===== config.mk =====
export PLATFORM = ihp-sg13g2
export DESIGN_NAME = crumb_compare_sequencer
export DESIGN_NICKNAME = d
export VERILOG_FILES = /design/src/rtl/crumb_compare_sequencer_pkg.sv /design/src/rtl/crumb_flag_decode.sv /design/src/rtl/crumb_compare_sequencer.sv
export SDC_FILE = /design/constraint.sdc
export NUM_CORES = 1
export LEC_CHECK = 0
export BUFFER_PORTS_ARGS = -buffer_cell sg13g2_buf_2
export CAP_MARGIN = 20
export CORE_AREA = 20 20 83 86
export DETAILED_ROUTE_END_ITERATION = 8
export DIE_AREA = 0 0 103 106
export GPL_TIMING_DRIVEN = 0
export SETUP_SLACK_MARGIN = 0.4
export SYNTH_ARGS = -nofsm -noshare
export SYNTH_HDL_FRONTEND = slang
export SYNTH_SLANG_ARGS = --single-unit

===== constraint.sdc =====
create_clock -name clk -period 1 [get_ports clk]
set_clock_uncertainty 0.15 [all_clocks]
set_input_delay 0.05 -clock clk [delete_from_list [all_inputs] [get_ports clk]]
set_output_delay 0.05 -clock clk [all_outputs]
set_load 0.02 [all_outputs]

===== src/rtl/crumb_compare_sequencer_pkg.sv =====
// Shared definitions for the crumb compare sequencer: FSM state encoding and
// the one-hot flag-triple constants in {f1,f2,f3} bit order.
package crumb_compare_sequencer_pkg;

  typedef enum logic [1:0] {
    ST_IDLE = 2'd0,
    ST_RUN  = 2'd1,
    ST_DONE = 2'd2
  } state_e;

  localparam logic [2:0] FLAG_GT = 3'b100;
  localparam logic [2:0] FLAG_EQ = 3'b010;
  localparam logic [2:0] FLAG_LT = 3'b001;

endpackage


===== src/rtl/crumb_flag_decode.sv =====
// Combinational decode of one crumb_comparator flag triple into its verdict,
// flagging any triple that is not exactly one-hot.
module crumb_flag_decode
  import crumb_compare_sequencer_pkg::*;
(
  input  logic [2:0] flags,
  output logic       is_gt,
  output logic       is_eq,
  output logic       is_lt,
  output logic       bad_flags
);

  always_comb begin
    is_gt     = (flags == FLAG_GT);
    is_eq     = (flags == FLAG_EQ);
    is_lt     = (flags == FLAG_LT);
    bad_flags = !(is_gt || is_eq || is_lt);
  end

endmodule


===== src/rtl/crumb_compare_sequencer.sv =====
// Accumulates per-crumb compare flags, MSB crumb first, into one wide
// greater/equal/less verdict using a time-shared 2-bit comparator.
module crumb_compare_sequencer
  import crumb_compare_sequencer_pkg::*;
#(
  parameter int NUM_CRUMBS = 4,
  parameter int CNT_W      = 4
) (
  input  logic             clk,
  input  logic             rst,
  input  logic             start,
  input  logic             in_valid,
  input  logic             f1,
  input  logic             f2,
  input  logic             f3,
  output logic             busy,
  output logic             done,
  output logic             gt,
  output logic             eq,
  output logic             lt,
  output logic             err,
  output logic [CNT_W-1:0] crumb_cnt
);

  localparam logic [CNT_W-1:0] LAST_CNT = CNT_W'(NUM_CRUMBS - 1);

  state_e           state_q, state_d;
  logic [CNT_W-1:0] cnt_q, cnt_d;
  logic             gt_q, gt_d;
  logic             eq_q, eq_d;
  logic             lt_q, lt_d;
  logic             err_q, err_d;
  logic             decided_q, decided_d;
  logic             pend_gt_q, pend_gt_d;

  logic is_gt, is_eq, is_lt, bad_flags;

  crumb_flag_decode u_decode (
    .flags     ({f1, f2, f3}),
    .is_gt     (is_gt),
    .is_eq     (is_eq),
    .is_lt     (is_lt),
    .bad_flags (bad_flags)
  );

  // The decision is held privately in decided/pend_gt so gt/lt stay low
  // while busy and only appear together with the done pulse.
  always_comb begin
    state_d   = state_q;
    cnt_d     = cnt_q;
    gt_d      = gt_q;
    eq_d      = eq_q;
    lt_d      = lt_q;
    err_d     = err_q;
    decided_d = decided_q;
    pend_gt_d = pend_gt_q;

    if (start) begin
      state_d   = ST_RUN;
      cnt_d     = '0;
      gt_d      = 1'b0;
      eq_d      = 1'b0;
      lt_d      = 1'b0;
      err_d     = 1'b0;
      decided_d = 1'b0;
      pend_gt_d = 1'b0;
    end else begin
      case (state_q)
        ST_IDLE: state_d = ST_IDLE;
        ST_RUN: begin
          if (in_valid) begin
            cnt_d = cnt_q + CNT_W'(1);
            if (bad_flags) begin
              err_d = 1'b1;
            end
            if (!decided_q && !is_eq && !bad_flags) begin
              decided_d = 1'b1;
              pend_gt_d = is_gt;
            end
            if (cnt_q == LAST_CNT) begin
              state_d = ST_DONE;
              gt_d    = decided_d && pend_gt_d;
              lt_d    = decided_d && !pend_gt_d && (decided_q || is_lt);
              eq_d    = !decided_d;
            end
          end
        end
        ST_DONE: state_d = ST_IDLE;
        default: state_d = ST_IDLE;
      endcase
    end
  end

  always_ff @(posedge clk) begin
    if (rst) begin
      state_q   <= ST_IDLE;
      cnt_q     <= '0;
      gt_q      <= 1'b0;
      eq_q      <= 1'b0;
      lt_q      <= 1'b0;
      err_q     <= 1'b0;
      decided_q <= 1'b0;
      pend_gt_q <= 1'b0;
    end else begin
      state_q   <= state_d;
      cnt_q     <= cnt_d;
      gt_q      <= gt_d;
      eq_q      <= eq_d;
      lt_q      <= lt_d;
      err_q     <= err_d;
      decided_q <= decided_d;
      pend_gt_q <= pend_gt_d;
    end
  end

  always_comb begin
    busy      = (state_q == ST_RUN);
    done      = (state_q == ST_DONE);
    gt        = gt_q;
    eq        = eq_q;
    lt        = lt_q;
    err       = err_q;
    crumb_cnt = cnt_q;
  end

endmodule


==> impl_metrics.json, run 1 <==
{
  "grt_pass1_wl_um": 3600,
  "slew_viol_final": 0,
  "path_clk_slew_ns": 0.06,
  "nWellTaps": 0,
  "r2r_start": "state_q[0]",
  "crit_end": "crumb_cnt[3]",
  "core_um2": 3774,
  "wire_per_inst_um": 19.90,
  "drt-initial-drc-count": 29,
  "clock_latency_ns": 0.16,
  "wl_metal2_um": 1292,
  "root_buffer": "buf_2",
  "clock_sinks": 12,
  "grt_overflow": 0,
  "path_delay_family": "simple AND/OR/NAND/NOR gates",
  "path_cells": "nor2b_2, buf_1, buf_2, nand3_1, xor2_1, nor2_1",
  "p_leak_nw": 138.6,
  "maxCapViolCount": 0,
  "syn_area_um2": 1094,
  "numCtsBuffers": 3,
  "clock_path_buffers": 2,
  "finish.utilization_pct": 46.97,
  "metal3_length_um": 1087,
  "antenna_found_initial": 0,
  "crit_start": "state_q[0]",
  "syn_to_final_growth_pct": 62.02,
  "finalHoldWorstSlack_ns": -0.1475,
  "powerDensity_nw_per_um2": 510.9,
  "ir_drop_v": 0.004106,
  "start_kind": "flip-flop",
  "ys_top_cells_by_count": "12 x dfrbpq_1, 11 x nor2_1, 6 x nor2b_1",
  "synth_area_per_cell_um2": 16.83,
  "num_vias": 581,
  "crit_path_end_kind": "flip-flop",
  "finalHoldViolations": 4,
  "tightest_slew_ns": 0.1833,
  "die_w_um": 103,
  "fmax_mhz": 955.8,
  "ant_nets": 0,
  "initial_core_util_pct": 28.99,
  "cts_tree": "built",
  "port_buffers": 16,
  "vias_per_cell": 4.842,
  "fin_cells": 120,
  "path_buf_inv": 2,
  "fp-row-count": 16,
  "status": "finished with violations",
  "yosysTopAreaCellShare_pct": 53.73,
  "worst_slack_ns": -0.04620,
  "reg2reg_setup_slack_ns": -0.05,
  "synthMostInstantiatedCell": "dfrbpq_1",
  "finalSetupViolCount": 3,
  "hold_path_class": "in -> reg",
  "cts_max_level": 1,
  "ys_seq_area_share_pct": 53.73,
  "die_area_um2": 10920,
  "max_slew_margin_pct": 92.69,
  "cp.required_ns": 0.89,
  "grt_start_max_net_pins": 9,
  "drive_above_1_share_pct": 37.50,
  "cp_slowest_stage_delay_ns": 0.20,
  "critPathKind": "reg -> reg",
  "wirelength_um": 2388,
  "violations": "hold timing, setup timing",
  "synthFlopType": "dfrbpq_1",
  "synth_area_leaders": "dfrbpq_1 54%, nor2_1 7.3%, xor2_1 5.3%, nor2b_1 5.0%, nor3_1 3.3%",
  "cp.depth": 6,
  "drv_fanout": 0,
  "n_antenna_cell": 0,
  "finalCriticalPeriod_ns": 1.046,
  "firstDrtPassIters": 3,
  "yosys_warnings": 1,
  "reg2reg_to": "crumb_cnt[3]",
  "num_io_pins": 17,
  "drc": 0,
  "synthCells": 65,
  "nets": 128,
  "die_h_um": 106,
  "ys_ff_latch": 12,
  "dp.cells": 93,
  "rsz0062_at_grt": "yes",
  "timing.final.crit_share_pct": 104.6,
  "cp.arrival_ns": 0.94,
  "yosysTopAreaCell": "dfrbpq_1",
  "dpl.hpwl_um": 1587,
  "cp_max_fo": 3,
  "grt_pass1_vias": 604,
  "grtUsageTotal_pct": 3.121,
  "route.metal4.wl_um": 9,
  "slowest_stage": "dfrbpq_2",
  "gp_congestion": 0.4968,
  "worst_r2r_path_depth": 6,
  "synth_cell_types": 23
}
-- flip-flops by register name (all words and copies together) (netlist names) --
register   cells
eq             1
crumb_cnt      4
decided_q      1
gt             1
err            1
lt             1
pend_gt_q      1
state_q        2
-- final cells by class --
cell class                 instances  area, um2
tie                               12      87.09
timing repair buffer              40      502.6
inverter                           2      10.89
clock buffer                       4      34.47
sequential                        12      604.2
fill                             227       2001
buffer                             1      7.258
multi-input combinational         49      526.2
-- kinds of logic (layout without fill, tap and decap cells) --
family                 Yosys count  in the layout  share of synthesized area, %
AND/OR/NAND/NOR                 37             37                         30.18
flip-flops                      12             12                         53.73
AO/OA/AOI/OAI                    7              7                         7.131
XOR/XNOR                         5              5                         6.633
buffers and inverters            3             47                         1.658
other                            1             12                        0.6633
-- where the power goes --
part / internal, W / switching, W
Combinational: 0.0000363 / 0.0000408
Clock: 0.0000713 / 0.000103
Sequential: 0.000651 / 0.00000272
-- routing by layer --
layer	global-route usage, %	vias up	share of wire [%]
Metal3	5.695	2	46
Metal4	0	0	0.38
Metal1	-	325	-
Metal2	6.943	254	54
Metal5	0	-	0
-- cell usage in the layout (no fill, tap or decap) --
cell,n
a21o_1,1
a21oi_1,2
a21oi_2,2
a221oi_1,1
and3_2,1
buf_1,19
buf_2,13
buf_4,2
buf_8,11
dfrbpq_1,3
dfrbpq_2,9
inv_1,2
nand2_1,2
nand2_2,1
nand2b_1,2
nand3_1,3
nand3b_1,1
nor2_1,10
nor2_2,1
nor2b_1,6
nor2b_2,1
nor3_1,1
nor3_2,3
nor4_1,2
nor4_2,1
o21ai_1,1
or2_1,1
or3_1,1
tiehi,12
xnor2_1,1
xor2_1,4
-- metrics by stage --
| stage | total power [W] | setup slack [ns] | TNS [ns] | hold slack, ns | instance area [um2] |
|---|---|---|---|---|---|
| floorplan | 0.0006961 | -0.08668 | -0.1816 | -0.04722 | 1178 |
| global placement | 0.0007173 | -0.1774 | -0.4619 | 0.02915 | 1323 |
| detailed placement | 0.0007203 | -0.1543 | -0.4503 | 0.03114 | 1330 |
| CTS | 0.0009047 | -0.002412 | -0.002412 | -0.1612 | 1615 |
| global route | 0.0009394 | -0.07399 | -0.2755 | -0.1666 | 1773 |
| finish | 0.0009056 | -0.04620 | -0.06030 | -0.1475 | 1773 |
-- worst reg2reg max path: cells and delay by family, from the launching register on --
kind                      cells  stage delay (ns)
xor gates and xnor gates      1             0.11
DFF                           1             0.20
and+or+nand+nor               3             0.30
buffers and inverters         2             0.16
-- timing repair --
item,in CTS,in global routing
setup buffers,14,9
gates resized for setup,16,15
pin swaps,2,7
hold endpoints to repair,5,5
setup endpoints to repair,22,22
-- worst min-delay path by stage --
stage | start | endpoint | slack, ns | cells after the start
finish | rst | state_q[0] | -0.15 | 2
global route | rst | state_q[0] | -0.17 | 2
CTS | rst | state_q[0] | -0.16 | 2
detailed placement | rst | state_q[0] | 0.03 | 2
global placement | rst | state_q[0] | 0.03 | 2
floorplan | rst | state_q[0] | -0.05 | 1
(Power assumes the default switching activity.)
==> run 2, diff against run 1 <==
--- a/config.mk
+++ b/config.mk
@@ -5,6 +5,7 @@
 export SDC_FILE = /design/constraint.sdc
 export NUM_CORES = 1
 export LEC_CHECK = 0
+export ABC_AREA = 1
 export BUFFER_PORTS_ARGS = -buffer_cell sg13g2_buf_2
 export CAP_MARGIN = 20
 export CORE_AREA = 20 20 83 86
==> run 2 against run 1 <==
The run still ends with hold timing, setup timing unresolved. Flip-flop and latch count did not move. Global-route usage fell by 0.058 points. Sequential power barely moved. Synthesized cell count rose by 12%. First-iteration DRC count rose by 14%. Die area did not move. Core utilization rose by 0.72 points. Combinational power rose by 7.6%. Largest cell class unchanged.
==> impl_metrics.json, run 2 <==
{
  "cp_slowest_stage_delay_ns": 0.21,
  "p_leak_nw": 139.3,
  "finalCriticalPeriod_ns": 1.070,
  "powerDensity_nw_per_um2": 506.3,
  "maxCapViolCount": 0,
  "largest_register_ff_count": 4,
  "root_buffer": "buf_2",
  "numCtsBuffers": 3,
  "core_um2": 3774,
  "path_buf_inv": 5,
  "clock_path_buffers": 2,
  "grt_pass1_wl_um": 3564,
  "drt-initial-drc-count": 33,
  "metal3_length_um": 721,
  "wl_metal2_um": 1533,
  "finalHoldViolations": 5,
  "synthFlopType": "dfrbpq_1",
  "slowest_stage": "dfrbpq_2",
  "synthMostInstantiatedCell": "dfrbpq_1",
  "internal_power_w": 0.0007624,
  "path_cells": "inv_4, nand2_2, buf_8, buf_1, buf_1, nor3_2, buf_1, nor3_2",
  "slew_viol_final": 0,
  "pwr-share-comb_pct": 9.1,
  "cts_tree": "built",
  "wire_per_inst_um": 18.57,
  "ant_nets": 0,
  "cp.required_ns": 0.91,
  "final_common_cell": "buf_1",
  "fin_cells": 126,
  "nWellTaps": 0,
  "firstDrtPassIters": 4,
  "switching_share_pct": 16.31,
  "drv_fanout": 0,
  "antenna_found_initial": 0,
  "worst_slack_ns": -0.06979,
  "tightest_slew_ns": 0.1844,
  "grt_start_max_net_pins": 9,
  "dp.cells": 100,
  "syn_to_final_growth_pct": 62.36,
  "hold_path_class": "in -> reg",
  "clock_latency_ns": 0.17,
  "timing.final.crit_share_pct": 107.0,
  "synthCells": 73,
  "fp-row-count": 16,
  "pwr-share-seq_pct": 71.8,
  "clkPwrFrac_pct": 19.1,
  "tns_ns": -0.1431,
  "num_vias": 597,
  "switching_power_w": 0.0001487,
  "grt_pass1_vias": 581,
  "path_delay_family": "buffers and inverters",
  "fill_cells": 215,
  "fmax_mhz": 934.8,
  "nets": 134,
  "cp_common_cell": "buf_1",
  "ys_seq_area_share_pct": 53.03,
  "die_h_um": 106,
  "port_buffers": 16,
  "die_area_um2": 10920,
  "cts_max_level": 1,
  "synth_cell_types": 20,
  "post-place-ws_ns": -0.05708,
  "path_clk_slew_ns": 0.07,
  "yosysTopAreaCellShare_pct": 53.03,
  "crit_path_end_kind": "flip-flop",
  "dpl.hpwl_um": 1474,
  "ir_drop_v": 0.001915,
  "cp_max_fo": 4,
  "finalHoldWorstSlack_ns": -0.1545,
  "yosys_warnings": 1,
  "status": "finished with violations",
  "wirelength_um": 2340,
  "grt_overflow": 0,
  "route.metal4.wl_um": 85,
  "num_io_pins": 17,
  "violations": "hold timing, setup timing",
  "synth_area_leaders": "dfrbpq_1 53%, nor2_1 7.2%, nand2_1 5.9%, a21oi_1 4.9%, nor3_1 4.9%",
  "clock_sinks": 12,
  "max_slew_margin_pct": 92.65,
  "yosysTopAreaCell": "dfrbpq_1",
  "n_antenna_cell": 0,
  "critPathKind": "reg -> reg",
  "ys_ff_latch": 12,
  "syn_area_um2": 1109,
  "rsz0062_at_grt": "yes",
  "finalSetupViolCount": 5,
  "cp.arrival_ns": 0.98,
  "gp_congestion": 0.4531,
  "synth_area_per_cell_um2": 15.19,
  "grtUsageTotal_pct": 3.063,
  "drc": 0,
  "ys_top_cells_by_count": "12 x dfrbpq_1, 11 x nor2_1, 9 x nand2_1",
  "final_cell_mix": "16 x buf_1, 14 x buf_2, 12 x tiehi",
  "start_kind": "flip-flop",
  "vias_per_cell": 4.738,
  "die_w_um": 103,
  "drive_above_1_share_pct": 38.10,
  "initial_core_util_pct": 29.37
}
-- run 2: final timing paths --
path | from | slack [ns] | end | depth (start not counted)
max | state_q[1] | -0.07 | crumb_cnt[0] | 8
min | rst | -0.15 | state_q[0] | 2
max reg2reg | state_q[1] | -0.07 | crumb_cnt[0] | 8
min reg2reg | pend_gt_q | 0.21 | pend_gt_q | 2
-- run 2: what timing repair did --
| action | 4_1_cts | 5_1_grt |
|---|---|---|
| endpoints found under the setup margin | 22 | 22 |
| setup buffers | 18 | 4 |
| pin swaps | 4 | 6 |
| resized for setup | 23 | 9 |
| hold endpoints to repair | 6 | 5 |
-- run 2: area by class of cell --
class	instances	area, um2	share of cell area (%)
tie	12	87.09	4.839
sequential	12	602.4	33.47
inverter	12	85.28	4.738
multi-input combinational	48	464.5	25.81
timing repair buffer	38	526.2	29.23
clock buffer	4	34.47	1.915
-- run 2: power groups by stage --
stage               registers, W  clock network [W]   logic, W
detailed placement      0.000666                  0  0.0000533
CTS                     0.000653           0.000186  0.0000713
finish                  0.000654           0.000174  0.0000831
floorplan               0.000667                  0  0.0000328
global route            0.000652           0.000200  0.0000908
global placement        0.000666                  0  0.0000526
-- run 2: per-layer routing --
metal | global-route usage (%) | share of wire, % | up-vias
Metal1 | - | - | 339
Metal2 | 9.241 | 66 | 250
Metal3 | 3.621 | 31 | 8
Metal4 | 0.3218 | 3.6 | 0
Metal5 | 0 | 0 | -
-- run 2: per-stage QoR --
stage	instance area [um2]	utilization, %	total power (W)
after floorplan	1192	-	0.0006998
after global placement	1337	35.43	0.0007187
after detailed placement	1337	35.43	0.0007194
after CTS	1727	45.77	0.0009103
after global routing	1800	47.69	0.0009429
final	1800	47.69	0.0009112
-- run 2: cells by family after synthesis --
family	count (synthesis)	synth area share (%)
compound gates	10	8.511
xor+xnor	1	1.309
buf+inv	12	7.038
flops	12	53.03
other cells	1	0.6547
simple gates	37	29.46
